This run uses the ASAP7 PDK with modified .lib files. The gates' delay, capacitance and power values were changed, so the results differ from those of the original ASAP7. The other PDK files (.lef, .gds, wire RC) are unchanged.

## config.mk

```make
export PLATFORM = asap7
export DESIGN_NAME = ibpu_filter_rx
export DESIGN_NICKNAME = d
export VERILOG_FILES = /design/src/rtl/ibpu_rx_pkg.sv /design/src/rtl/ibpu_sync2.sv /design/src/rtl/ibpu_filter_rx.sv
export SDC_FILE = /design/constraint.sdc
export NUM_CORES = 1
export LEC_CHECK = 0
export ABC_AREA = 1
export BUFFER_PORTS_ARGS = -buffer_cell BUFx2_ASAP7_75t_R
export CAP_MARGIN = 15
export CELL_PAD_IN_SITES_DETAIL_PLACEMENT = 1
export CELL_PAD_IN_SITES_GLOBAL_PLACEMENT = 1
export CORE_MARGIN = 1
export CORE_UTILIZATION = 50
export CORNER = TC
export DETAILED_ROUTE_END_ITERATION = 8
export PLACE_DENSITY_LB_ADDON = 0.1
export SLEW_MARGIN = 20
export SYNTH_ARGS = -nofsm -noshare
export SYNTH_HDL_FRONTEND = slang
export SYNTH_SLANG_ARGS = --single-unit
export TC_NLDM_LIB_FILES = /design/modified/asap7sc7p5t_AO_RVT_TT_nldm_211120.lib /design/modified/asap7sc7p5t_INVBUF_RVT_TT_nldm_220122.lib /design/modified/asap7sc7p5t_OA_RVT_TT_nldm_211120.lib /design/modified/asap7sc7p5t_SIMPLE_RVT_TT_nldm_211120.lib /design/modified/asap7sc7p5t_SEQ_RVT_TT_nldm_220123.lib
```

## constraint.sdc

```tcl
# times in ps, capacitances in fF
create_clock -name CK -period 745 [get_ports CK]
set_input_delay 74.5 -clock CK [delete_from_list [all_inputs] [get_ports CK]]
set_output_delay 74.5 -clock CK [all_outputs]
set_load 2 [all_outputs]
```

## src/rtl/ibpu_rx_pkg.sv

```systemverilog
`default_nettype none
// ============================================================================
//  Module      : ibpu_rx_pkg
//  Description : Shared types and constants for the pulled-up pad receiver
//                (filter FSM state encoding, idle level, glitch saturation).
//  Revision    : 1.0 - initial release
// ============================================================================
package ibpu_rx_pkg;

    // Qualification FSM: either the line is settled, or a candidate level is
    // being timed against the filter length.
    typedef enum logic [0:0] {
        STABLE = 1'b0,
        QUAL   = 1'b1
    } rx_state_e;

    // Level the line rests at through the pull-up; also every level reset value.
    localparam logic IDLE_LVL = 1'b1;

    // Ceiling of the rejected-glitch counter.
    localparam logic [7:0] GLITCH_MAX = 8'hFF;

    // Saturating increment of the glitch counter.
    function automatic logic [7:0] glitch_inc(input logic [7:0] cnt);
        return (cnt == GLITCH_MAX) ? cnt : cnt + 8'd1;
    endfunction

endpackage : ibpu_rx_pkg
`default_nettype wire

```

## src/rtl/ibpu_sync2.sv

```systemverilog
`default_nettype none
// ============================================================================
//  Module      : ibpu_sync2
//  Description : Two-flop synchronizer for an asynchronous pad level. Both
//                flops reset to the line idle level so reset never produces a
//                fake edge on the synchronized output.
//  Revision    : 1.0 - initial release
// ============================================================================
module ibpu_sync2 #(
    parameter logic IDLE_LVL = 1'b1
) (
    input  logic CK,
    input  logic RSTN,
    input  logic d_i,
    output logic q_o
);

    logic s1_q;
    logic s2_q;

    // Two-stage capture of the asynchronous level; only s2 is used downstream.
    always_ff @(posedge CK) begin
        if (!RSTN) begin
            s1_q <= IDLE_LVL;
            s2_q <= IDLE_LVL;
        end else begin
            s1_q <= d_i;
            s2_q <= s1_q;
        end
    end

    assign q_o = s2_q;

endmodule : ibpu_sync2
`default_nettype wire

```

## src/rtl/ibpu_filter_rx.sv

```systemverilog
`default_nettype none
// ============================================================================
//  Module      : ibpu_filter_rx
//  Description : Receiver for a pulled-up shared pad line. Synchronizes the
//                pad, rejects pulses shorter than FILT_LEN+1 samples, drives a
//                clean level with registered rise/fall strobes, counts
//                rejected glitches and flags a line held low too long.
//  Revision    : 1.0 - initial release
// ============================================================================
module ibpu_filter_rx
    import ibpu_rx_pkg::*;
#(
    parameter int FILT_W  = 4,
    parameter int STUCK_W = 16
) (
    input  logic               CK,
    input  logic               RSTN,
    input  logic               PAD_I,
    input  logic               EN,
    input  logic [FILT_W-1:0]  FILT_LEN,
    input  logic [STUCK_W-1:0] STUCK_LIM,
    input  logic               STUCK_CLR,
    output logic               Q,
    output logic               RISE,
    output logic               FALL,
    output logic               STUCK,
    output logic [7:0]         GLITCH_CNT
);

    // ------------------------------------------------------------------------
    // Synchronized pad level
    // ------------------------------------------------------------------------
    logic sync_lvl;

    ibpu_sync2 #(
        .IDLE_LVL (IDLE_LVL)
    ) u_sync (
        .CK   (CK),
        .RSTN (RSTN),
        .d_i  (PAD_I),
        .q_o  (sync_lvl)
    );

    // ------------------------------------------------------------------------
    // Filter state
    // ------------------------------------------------------------------------
    rx_state_e          state_q,  state_d;
    logic               cand_q,   cand_d;
    logic [FILT_W-1:0]  cnt_q,    cnt_d;
    logic               lvl_q,    lvl_d;
    logic               rise_q,   rise_d;
    logic               fall_q,   fall_d;
    logic [7:0]         glitch_q, glitch_d;

    // Stuck-low detector state
    logic [STUCK_W-1:0] stk_cnt_q, stk_cnt_d;
    logic               stuck_q,   stuck_d;

    // Qualification FSM: decides when the filtered level may follow the
    // synchronized level, and counts candidates that collapse early.
    always_comb begin
        state_d  = state_q;
        cand_d   = cand_q;
        cnt_d    = cnt_q;
        lvl_d    = lvl_q;
        glitch_d = glitch_q;

        case (state_q)
            STABLE: begin
                if (sync_lvl != lvl_q) begin
                    if (!EN || (FILT_LEN == '0)) begin
                        // No qualification requested: follow immediately.
                        lvl_d = sync_lvl;
                    end else begin
                        state_d = QUAL;
                        cand_d  = sync_lvl;
                        cnt_d   = FILT_W'(1);
                    end
                end
            end

            QUAL: begin
                if (!EN) begin
                    // Filter switched off mid-candidate: adopt the current
                    // synchronized level without charging a glitch.
                    lvl_d   = sync_lvl;
                    state_d = STABLE;
                end else if (sync_lvl == cand_q) begin
                    // >= lets a shortened FILT_LEN commit right away.
                    if (cnt_q >= FILT_LEN) begin
                        lvl_d   = cand_q;
                        state_d = STABLE;
                    end else begin
                        cnt_d = cnt_q + FILT_W'(1);
                    end
                end else begin
                    // Candidate reverted before qualifying.
                    glitch_d = glitch_inc(glitch_q);
                    state_d  = STABLE;
                end
            end

            default: begin
                state_d = STABLE;
            end
        endcase
    end

    // Edge strobes are registered together with the level so each is visible
    // exactly in the first cycle the new level is.
    always_comb begin
        rise_d = lvl_d & ~lvl_q;
        fall_d = ~lvl_d & lvl_q;
    end

    // Stuck-low detector: counts consecutive low cycles of the filtered level
    // up to STUCK_LIM and latches a sticky flag when the limit is reached.
    always_comb begin
        stk_cnt_d = stk_cnt_q;
        stuck_d   = stuck_q;

        if (STUCK_CLR) begin
            // Clear beats a simultaneous set.
            stk_cnt_d = '0;
            stuck_d   = 1'b0;
        end else if ((STUCK_LIM == '0) || lvl_q) begin
            stk_cnt_d = '0;
        end else begin
            if (stk_cnt_q >= STUCK_LIM) begin
                stk_cnt_d = STUCK_LIM;
            end else begin
                stk_cnt_d = stk_cnt_q + STUCK_W'(1);
            end
            if (stk_cnt_d == STUCK_LIM) begin
                stuck_d = 1'b1;
            end
        end
    end

    // State registers with synchronous active-low reset; reset abandons any
    // candidate and returns the line to its idle level.
    always_ff @(posedge CK) begin
        if (!RSTN) begin
            state_q   <= STABLE;
            cand_q    <= IDLE_LVL;
            cnt_q     <= '0;
            lvl_q     <= IDLE_LVL;
            rise_q    <= 1'b0;
            fall_q    <= 1'b0;
            glitch_q  <= '0;
            stk_cnt_q <= '0;
            stuck_q   <= 1'b0;
        end else begin
            state_q   <= state_d;
            cand_q    <= cand_d;
            cnt_q     <= cnt_d;
            lvl_q     <= lvl_d;
            rise_q    <= rise_d;
            fall_q    <= fall_d;
            glitch_q  <= glitch_d;
            stk_cnt_q <= stk_cnt_d;
            stuck_q   <= stuck_d;
        end
    end

    assign Q          = lvl_q;
    assign RISE       = rise_q;
    assign FALL       = fall_q;
    assign STUCK      = stuck_q;
    assign GLITCH_CNT = glitch_q;

endmodule : ibpu_filter_rx
`default_nettype wire

```

## asap7_excerpts/config.mk

```make
# Excerpt of asap7/config.mk
# A value set with ?= is a default, which the design's own settings replace.
export DONT_USE_CELLS          = *x1p*_ASAP7* *xp*_ASAP7*
export DONT_USE_CELLS          += SDF* ICG*
export IO_PLACER_H             ?= M4
export IO_PLACER_V             ?= M5
export MIN_ROUTING_LAYER       ?= M2
export MIN_CLK_ROUTING_LAYER   ?= M4
export MAX_ROUTING_LAYER       ?= M7
```

## asap7_excerpts/tech.lef

```lef
# Excerpt of asap7/lef/asap7_tech_1x_201209.lef
LAYER M2
  TYPE ROUTING ;
  DIRECTION HORIZONTAL ;
  WIDTH 0.018 ;
  PITCH 0.045 0.036 ;
END M2
LAYER M3
  TYPE ROUTING ;
  DIRECTION VERTICAL ;
  PITCH 0.036 ;
  WIDTH 0.018 ;
END M3
LAYER M4
  TYPE ROUTING ;
  DIRECTION HORIZONTAL ;
  PITCH 0.048 ;
  WIDTH 0.024 ;
END M4
LAYER M5
  TYPE ROUTING ;
  DIRECTION VERTICAL ;
  PITCH 0.048 ;
  WIDTH 0.024 ;
END M5
LAYER M6
  TYPE ROUTING ;
  DIRECTION HORIZONTAL ;
  PITCH 0.064 ;
  WIDTH 0.032 ;
END M6
LAYER M7
  TYPE ROUTING ;
  DIRECTION VERTICAL ;
  PITCH 0.064 ;
  WIDTH 0.032 ;
  TYPE ROUTING ;
  DIRECTION VERTICAL ;
END M7
# Excerpt of asap7/lef/asap7sc7p5t_28_R_1x_220121a.lef
SITE asap7sc7p5t
  CLASS CORE ;
  SIZE 0.054 BY 0.270 ;
END asap7sc7p5t
```

## asap7_excerpts/setRC.tcl

```tcl
# Excerpt of asap7/setRC.tcl
# Resistance in kohm and capacitance in fF, per um of wire. Final timing uses extracted values instead.
set_layer_rc -layer M2 -resistance 4.62311E-02 -capacitance 1.84542E-01
set_layer_rc -layer M3 -resistance 3.63251E-02 -capacitance 1.53955E-01
set_layer_rc -layer M4 -resistance 2.03083E-02 -capacitance 1.89434E-01
set_layer_rc -layer M5 -resistance 1.93005E-02 -capacitance 1.71593E-01
set_layer_rc -layer M6 -resistance 1.18619E-02 -capacitance 1.76146E-01
set_layer_rc -layer M7 -resistance 1.25311E-02 -capacitance 1.47030E-01
set_wire_rc -signal -resistance 3.23151E-02 -capacitance 1.73323E-01
set_wire_rc -clock -resistance 5.13971E-02 -capacitance 1.44549E-01
```

## asap7_excerpts/modified/cells.lib

```liberty
/* modified .lib (not the original values) */
/* Excerpt of the modified library that the flow read. Cells: for some kinds of gate, the type with
   the most total area after synthesis. Some cells of the worst setup path after synthesis are
   included. Some of that path's arcs have their delay table, with only the index points near the
   path's slews and loads. Where several tables fit an arc's edges, the slowest sets its delay;
   tables that set no delay on this path are left out. The other tables are samples, cut to their
   first index points. All files have the units and conditions of the first. Everything else is left
   out. */
/* /design/modified/asap7sc7p5t_AO_RVT_TT_nldm_211120.lib (modified) */
library (asap7sc7p5t_AO_RVT_TT_nldm_211120) {
  delay_model : table_lookup;
  capacitive_load_unit (1,ff);
  leakage_power_unit : "1pW";
  time_unit : "1ps";
  voltage_unit : "1V";
  nom_voltage : 0.7;
  lu_table_template (delay_template_7x7_x1) {
    variable_1 : input_net_transition;
    variable_2 : total_output_net_capacitance;
  }
  cell (AO21x1_ASAP7_75t_R) {
    area : 0.08748;
    leakage_power () {
      value : 72.7998;
    }
    pin (Y) {
      direction : output;
      function : "(A1 * A2) + (B)";
    }
    pin (A1) {
      direction : input;
      capacitance : 0.483742;
    }
    pin (A2) {
      direction : input;
      capacitance : 0.495917;
    }
    pin (B) {
      direction : input;
      capacitance : 0.496541;
    }
  }
  cell (AOI21x1_ASAP7_75t_R) {
    area : 0.11664;
    pin (Y) {
      direction : output;
      function : "(!A1 * !B) + (!A2 * !B)";
      timing () {
        related_pin : "B";
        timing_sense : negative_unate;
        timing_type : combinational;
        when : "(A1 * !A2)";
        cell_rise (delay_template_7x7_x1) {
          index_1 ("5, 10");
          index_2 ("1.44, 2.88");
          values ( \
            "12.1161, 17.3357", \
            "13.5242, 18.7789" \
          );
        }
      }
    }
    pin (A1) {
      direction : input;
      capacitance : 0.967892;
    }
    pin (A2) {
      direction : input;
      capacitance : 0.838061;
    }
    pin (B) {
      direction : input;
      capacitance : 0.986902;
    }
  }
}
/* /design/modified/asap7sc7p5t_INVBUF_RVT_TT_nldm_220122.lib (modified) */
library (asap7sc7p5t_INVBUF_RVT_TT_nldm_211120) {
  lu_table_template (delay_template_7x7_x1) {
    variable_1 : input_net_transition;
    variable_2 : total_output_net_capacitance;
  }
  cell (BUFx12f_ASAP7_75t_R) {
    area : 0.26244;
    pin (Y) {
      direction : output;
      function : "A";
      timing () {
        related_pin : "A";
        timing_sense : positive_unate;
        timing_type : combinational;
        cell_rise (delay_template_7x7_x1) {
          index_1 ("40, 80");
          index_2 ("11.52, 23.04");
          values ( \
            "29.3645, 34.2361", \
            "36.5736, 41.4819" \
          );
        }
      }
    }
    pin (A) {
      direction : input;
      capacitance : 2.46002;
    }
  }
  cell (BUFx6f_ASAP7_75t_R) {
    area : 0.1458;
    leakage_power () {
      value : 327.418;
    }
    pin (Y) {
      direction : output;
      function : "A";
    }
    pin (A) {
      direction : input;
      capacitance : 1.26301;
    }
  }
  cell (INVx1_ASAP7_75t_R) {
    area : 0.04374;
    leakage_power () {
      value : 27.1142;
    }
    pin (Y) {
      direction : output;
      function : "!A";
      timing () {
        related_pin : "A";
        timing_sense : negative_unate;
        timing_type : combinational;
        cell_rise (delay_template_7x7_x1) {
          index_1 ("5, 10, 20");
          index_2 ("0.72, 1.44, 2.88");
          values ( \
            "7.32158, 10.4317, 16.51", \
            "9.22132, 12.3129, 18.3517", \
            "12.2888, 16.1847, 22.4345" \
          );
        }
      }
    }
    pin (A) {
      direction : input;
      capacitance : 0.52074;
    }
  }
}
/* /design/modified/asap7sc7p5t_OA_RVT_TT_nldm_211120.lib (modified) */
library (asap7sc7p5t_OA_RVT_TT_nldm_211120) {
  lu_table_template (delay_template_7x7_x1) {
    variable_1 : input_net_transition;
    variable_2 : total_output_net_capacitance;
  }
  power_lut_template (power_template_7x7_x1) {
    variable_1 : input_transition_time;
    variable_2 : total_output_net_capacitance;
  }
  cell (OA21x2_ASAP7_75t_R) {
    area : 0.10206;
    pin (Y) {
      direction : output;
      function : "(A1 * B) + (A2 * B)";
      timing () {
        related_pin : "A2";
        timing_sense : positive_unate;
        timing_type : combinational;
        cell_fall (delay_template_7x7_x1) {
          index_1 ("10, 20");
          index_2 ("1.44, 2.88, 5.76");
          values ( \
            "17.3278, 19.7183, 23.6692", \
            "19.5017, 21.8914, 25.8523" \
          );
        }
      }
    }
    pin (A1) {
      direction : input;
      capacitance : 0.554684;
    }
    pin (A2) {
      direction : input;
      capacitance : 0.584891;
    }
    pin (B) {
      direction : input;
      capacitance : 0.572654;
    }
  }
  cell (OAI21x1_ASAP7_75t_R) {
    area : 0.11664;
    leakage_power () {
      value : 81.2493;
    }
    pin (Y) {
      direction : output;
      function : "(!A1 * !A2) + (!B)";
      internal_power () {
        related_pin : "B";
        when : "(!A1 * A2)";
        rise_power (power_template_7x7_x1) {
          index_1 ("5, 10");
          index_2 ("0.72, 1.44, 2.88");
          values ( \
            "0.292414, 0.295554, 0.300601", \
            "0.283896, 0.289584, 0.291652" \
          );
        }
      }
    }
    pin (A1) {
      direction : input;
      capacitance : 1.1124;
    }
    pin (A2) {
      direction : input;
      capacitance : 0.952497;
    }
    pin (B) {
      direction : input;
      capacitance : 1.25069;
    }
  }
}
/* /design/modified/asap7sc7p5t_SIMPLE_RVT_TT_nldm_211120.lib (modified) */
library (asap7sc7p5t_SIMPLE_RVT_TT_nldm_211120) {
  lu_table_template (delay_template_7x7_x1) {
    variable_1 : input_net_transition;
    variable_2 : total_output_net_capacitance;
  }
  power_lut_template (power_template_7x7_x1) {
    variable_1 : input_transition_time;
    variable_2 : total_output_net_capacitance;
  }
  cell (AND3x1_ASAP7_75t_R) {
    area : 0.08748;
    leakage_power () {
      value : 51.3876;
    }
    pin (Y) {
      direction : output;
      function : "(A * B * C)";
      timing () {
        related_pin : "A";
        timing_sense : positive_unate;
        timing_type : combinational;
        cell_rise (delay_template_7x7_x1) {
          index_1 ("5, 10, 20");
          index_2 ("0.72, 1.44");
          values ( \
            "24.3126, 28.511", \
            "25.7509, 30.0019", \
            "28.9323, 33.061" \
          );
        }
      }
    }
    pin (A) {
      direction : input;
      capacitance : 0.501292;
    }
    pin (B) {
      direction : input;
      capacitance : 0.470063;
    }
    pin (C) {
      direction : input;
      capacitance : 0.469446;
    }
  }
  cell (NAND2x1_ASAP7_75t_R) {
    area : 0.08748;
    leakage_power () {
      value : 48.3548;
    }
    pin (Y) {
      direction : output;
      function : "(!A) + (!B)";
      timing () {
        related_pin : "A";
        timing_sense : negative_unate;
        timing_type : combinational;
        cell_fall (delay_template_7x7_x1) {
          index_1 ("5, 10");
          index_2 ("0.72, 1.44, 2.88");
          values ( \
            "6.1334, 7.86019, 11.2584", \
            "7.22611, 8.97129, 12.3886" \
          );
        }
      }
      internal_power () {
        related_pin : "B";
        rise_power (power_template_7x7_x1) {
          index_1 ("5, 10, 20");
          index_2 ("0.72, 1.44, 2.88");
          values ( \
            "0.191956, 0.199592, 0.205776", \
            "0.184404, 0.190387, 0.197307", \
            "0.176934, 0.181486, 0.188381" \
          );
        }
      }
    }
    pin (A) {
      direction : input;
      capacitance : 1.14861;
    }
    pin (B) {
      direction : input;
      capacitance : 1.14878;
    }
  }
  cell (NOR2x1_ASAP7_75t_R) {
    area : 0.08748;
    leakage_power () {
      value : 66.4709;
    }
    pin (Y) {
      direction : output;
      function : "(!A * !B)";
      timing () {
        related_pin : "B";
        timing_sense : negative_unate;
        timing_type : combinational;
        cell_rise (delay_template_7x7_x1) {
          index_1 ("10, 20");
          index_2 ("0.72, 1.44, 2.88");
          values ( \
            "7.86789, 10.3108, 14.8816", \
            "9.9451, 12.8184, 17.5146" \
          );
        }
      }
    }
    pin (A) {
      direction : input;
      capacitance : 1.07146;
    }
    pin (B) {
      direction : input;
      capacitance : 1.08838;
    }
  }
  cell (OR4x1_ASAP7_75t_R) {
    area : 0.10206;
    leakage_power () {
      value : 51.5196;
    }
    pin (Y) {
      direction : output;
      function : "(A) + (B) + (C) + (D)";
      timing () {
        related_pin : "A";
        timing_sense : positive_unate;
        timing_type : combinational;
        cell_rise (delay_template_7x7_x1) {
          index_1 ("5, 10");
          index_2 ("0.72, 1.44");
          values ( \
            "11.607, 14.2435", \
            "13.0646, 15.6886" \
          );
        }
      }
    }
    pin (A) {
      direction : input;
      capacitance : 0.506749;
    }
    pin (B) {
      direction : input;
      capacitance : 0.469077;
    }
    pin (C) {
      direction : input;
      capacitance : 0.46561;
    }
    pin (D) {
      direction : input;
      capacitance : 0.482147;
    }
  }
  cell (XOR2x2_ASAP7_75t_R) {
    area : 0.16038;
    leakage_power () {
      value : 148.363;
    }
    pin (Y) {
      direction : output;
      function : "(A * !B) + (!A * B)";
      timing () {
        related_pin : "B";
        timing_sense : negative_unate;
        timing_type : combinational;
        when : "A";
        cell_rise (delay_template_7x7_x1) {
          index_1 ("10, 20");
          index_2 ("1.44, 2.88, 5.76");
          values ( \
            "20.9077, 23.22, 27.1788", \
            "23.021, 25.333, 29.3036" \
          );
        }
      }
    }
    pin (A) {
      direction : input;
      capacitance : 1.02213;
    }
    pin (B) {
      direction : input;
      capacitance : 1.07895;
    }
  }
}
/* /design/modified/asap7sc7p5t_SEQ_RVT_TT_nldm_220123.lib (modified) */
library (asap7sc7p5t_SEQ_RVT_TT_nldm_220123) {
  lu_table_template (delay_template_7x7) {
    variable_1 : input_net_transition;
    variable_2 : total_output_net_capacitance;
  }
  power_lut_template (passive_power_template_7x1) {
    variable_1 : input_transition_time;
  }
  cell (DFFHQNx1_ASAP7_75t_R) {
    area : 0.2916;
    leakage_power () {
      value : 186.087;
    }
    pin (QN) {
      direction : output;
      function : "IQN";
      timing () {
        related_pin : "CLK";
        timing_sense : non_unate;
        timing_type : rising_edge;
        cell_rise (delay_template_7x7) {
          index_1 ("5, 10");
          index_2 ("0.72, 1.44, 2.88");
          values ( \
            "32.3511, 35.7134, 41.1895", \
            "33.5418, 36.9079, 42.3852" \
          );
        }
      }
    }
    pin (CLK) {
      direction : input;
      capacitance : 0.488978;
      internal_power () {
        when : "(!D * !QN)";
        fall_power (passive_power_template_7x1) {
          index_1 ("5, 10");
          values ( \
            "0.602529, 0.598925" \
          );
        }
      }
    }
    pin (D) {
      direction : input;
      capacitance : 0.575587;
    }
    ff (IQN,IQNN) {
      clocked_on : "CLK";
      next_state : "!D";
    }
  }
}
```

(results with the modified .lib)
# The excerpt's cells in the synthesized netlist
# synth_cell_usage
cell_type,count,area_um2
DFFHQNx1,36,10.498
OAI21x1,38,4.432
NAND2x1,49,4.287
NOR2x1,44,3.849
XOR2x2,22,3.528
INVx1,61,2.668
OA21x2,13,1.327
AO21x1,13,1.137
BUFx6f,7,1.021
AND3x1,9,0.787
AOI21x1,6,0.700
OR4x1,4,0.408
BUFx12f,1,0.262
other types (20),76,9.652
total,379,44.556

# Cell delays on the worst setup path before layout
# No wires, ideal clock.
# synth_launch
path_kind,input -> register
port_arrival_ps,74.5
# synth_path_arcs
cell_type,arc,edges,input_transition_ps,load_cap_fF,arc_delay_ps,out_arrival_ps
BUFx3,A -> Y,fall -> fall,0.0,5.58,21.9,96.4
XOR2x2,B -> Y,fall -> rise,18.1,1.15,22.2,118.6
NAND2x1,A -> Y,rise -> fall,7.0,0.95,7.1,125.7
OAI21x1,A2 -> Y,fall -> rise,7.9,0.84,8.0,133.7
AOI21x1,A2 -> Y,rise -> fall,10.7,0.95,9.1,142.8
OAI21x1,A2 -> Y,fall -> rise,11.3,9.25,31.2,174.0
BUFx12f,A -> Y,rise -> rise,59.1,12.81,33.4,207.3
NOR2x1,B -> Y,rise -> fall,17.4,1.11,10.2,217.5
OA21x2,A2 -> Y,fall -> fall,10.6,0.99,16.7,234.2
AOI21x1,B -> Y,fall -> rise,6.8,1.50,12.8,247.1
NAND3x1,A -> Y,rise -> fall,18.7,1.09,9.5,256.6
NOR2x1,B -> Y,fall -> rise,12.1,0.84,8.7,265.4
AOI21x1,A2 -> Y,rise -> fall,10.6,2.19,12.4,277.7
NOR2x2,B -> Y,fall -> rise,17.9,0.58,8.0,285.7
# synth_capture
arrival_time_ps,285.7
required_time_ps,732.9
path_slack_ps,447.2

(results with the modified .lib)
==> impl_results.md <==
- Fin Hold WS: 28.91 ps
- Die area: 130.9 um2
- Startpoint Class: flop
- CORE AREA: 86.26 um2
- Max Buffers Root-to-Sink: 2
- Worst Path Max Fanout: 16
- Minimum clock period: 322.3 ps
- Worst-path cell chain: XOR2x1 > NAND2x1 > NOR2x1 > AOI21x1 > OAI21x1 > BUFx12 > INVx2 > NAND3x1 > OAI21x1 > NOR2x1 > NAND2x1 > NOR2x1 > AOI21x1 > NOR2x2
- Largest net degree at the start of global routing: 17
- RSZ-0062 raised after global routing: no
- Worst VDD drop: 790.6 uV
- Setup TNS: 0 ps
- FMAX: 3103 MHz
- DR pass1 iterations: 3
- Reg with most FFs: stk_cnt_q
- Sw frac: 0.2948
- Worst skew pair latency: 60 ps
- Num Clock Sinks: 36
- Post-route DRC: 0
- Commonest non-fill, non-tap cell in the layout: INVx1
- # fillers: 687
- Cell repeated most along the worst path: NOR2x1
- Ports: 37
- PwrDens: 2442 mW/mm2
- Setup bufs post-CTS: 0
- Multi-input logic area: 28.85 um2
- First-pass GRT wire length: 1.313 mm
- Hold WC Path Type: flop to flop
- Port-buffer cells: 36
- Clk slew on worst S/H paths: 40 ps
- Critical Path End Type: flop
- Relative slew slack: 0.7621
- Placed cell count: 465
- CTS root buf: BUFx2
- Vias: 2,898
- Synth unique cells: 33
- Final std cells w/o fill: 473
- Worst Tran Pin Value: 76.13 ps
- NumNets Final: 429
- Final Cycle Share: 0.4326
- Vias in the first global route: 3,007
- DIE WIDTH: 11.44 um
- Most frequent cells in the layout: 61 x INVx1, 49 x NAND2x1, 44 x NOR2x1
- Place WS: 377.9 ps
- Status: finished clean
- TritonCTS Buffers: 5
- Register area share after synthesis: 0.2356
- Post-Syn Area: 44.56 um2
- WS Path Type: flop to flop
- Gr ovfl total: 0
- Gr usage total: 0.07515
- Max FFs per register: 16
- GP Congestion: 0.5268
- Crit path buf inv count: 2
- Final Skew: 7.516 ps
- Avg Cell Area, Syn: 0.1176 um2
- Final hold vios: 0
- Row count: 34
- DRT antenna net count: 0
- Slowest CP cell: DFFHQNx1
- Critical Path RT: 796 ps
- Chip height: 11.44 um
- P&R area growth vs syn: 7.625%
- Share of layout cells above drive strength 1: 0.3012
- ANT cells: 0
- Slew Viols, Final: 0
- DR WL/cell: 1.611 um
- Seq cells post-synth: 36
- Reg area: 10.50 um2
- Critical path arrival: 374 ps
- Drt initial violations: 16
- Static Leak: 27.78 nW
- Routed vias/inst: 6.127
- Cells after Synth: 379
- Cell internal pwr: 0.08253 mW
- # setup viols final: 0
- Part of the power in registers: 0.529
- Final worst slack: 422.7 ps
- Syn nets: 404
- Max cap viols: 0
- Crit path max-delay family: simple AND/OR/NAND/NOR gates
- Post-DP HPWL: 636.1 um
- Comb power frac: 0.182
- Post-CTS resize count: 0
- # hold bufs at CTS: 0
- CTS tree: done
- Clk pwr share: 0.290
- Yosys warning count: 1
- CP peak stage delay: 67 ps
- WL final: 762 um
- Net load switching power: 0.03452 mW
- Starting density of the core: 0.5166
- H-Tree Depth: 2
-- power by group through the flow --
stage               Clock [mW]  Combinational [mW]  Sequential, mW
global route            0.0363              0.0224          0.0620
detailed placement           0              0.0215          0.0647
floorplan                    0              0.0176          0.0644
finish                  0.0339              0.0213          0.0619
global placement             0              0.0212          0.0646
CTS                     0.0348              0.0215          0.0619
-- worst paths after layout --
path                           end  slack, ps                    start  cells after the start
min reg2reg  u_sync.q_o$_SDFF_PN1_         29   u_sync.s1_q$_SDFF_PN1_                      1
max reg2reg     STUCK$_SDFFE_PP0P_        423  stk_cnt_q[5]$_SDFF_PP0_                     14
min          u_sync.q_o$_SDFF_PN1_         29   u_sync.s1_q$_SDFF_PN1_                      1
max             STUCK$_SDFFE_PP0P_        423  stk_cnt_q[5]$_SDFF_PP0_                     14
-- cells by family after synthesis --
logic type                Yosys count  share of synthesized area
AOI/OAI and AO/OA                  88                     0.2215
xor gates and xnor gates           31                     0.1126
buffers and inverters              85                     0.1168
DFF                                36                     0.2356
and+or+nand+nor                   139                     0.3135
-- cell usage after synthesis, drive strengths merged --
cell type   n  share of area
INV        65          0.065
NAND2      51           0.10
NOR2       47          0.096
OAI21      38          0.099
DFFHQN     36           0.24
XOR2       25          0.091
BUF        20          0.052
OA211      14          0.037
AO21       13          0.026
OA21       13          0.030
NOR3       10          0.039
AND3        9          0.018
AND2        7          0.014
AOI21       6          0.016
NAND3       6          0.025
XNOR2       6          0.022
OR4         5          0.012
AOI22       2         0.0065
OR2         2         0.0039
OR3         2         0.0039
AOI221      1         0.0046
OAI22       1         0.0033
-- cell type report --
class | count | area share
clock inverter | 3 | 0.005473
multi-input combinational | 258 | 0.6017
tap | 68 | 0.04135
inverter | 65 | 0.06050
clock buffer | 5 | 0.007601
timing repair buffer | 38 | 0.06446
sequential | 36 | 0.2189
-- through the flow --
stage	utilization	area, um2	total power, mW
after floorplan	-	44.56	0.08196
after global placement	0.5433	46.86	0.08585
after detailed placement	0.5487	47.33	0.08617
after CTS	0.5560	47.95	0.1182
after global routing	0.5560	47.95	0.1206
final	0.5560	47.95	0.1171
-- per-layer routing --
layer,track usage,wire length [um]
M3,0.1543,372
M5,0.02239,26
M6,0,0
M4,0.01894,32
M2,0.1687,331
M7,0,0
-- worst reg2reg max path, delay by kind of cell (launching register included) --
kind,cells,stage delay (ps)
simple gates,7,82
compound gates,4,64
buf+inv,2,81
xor+xnor,1,22
flops,1,67
(Power assumes the default switching activity.)
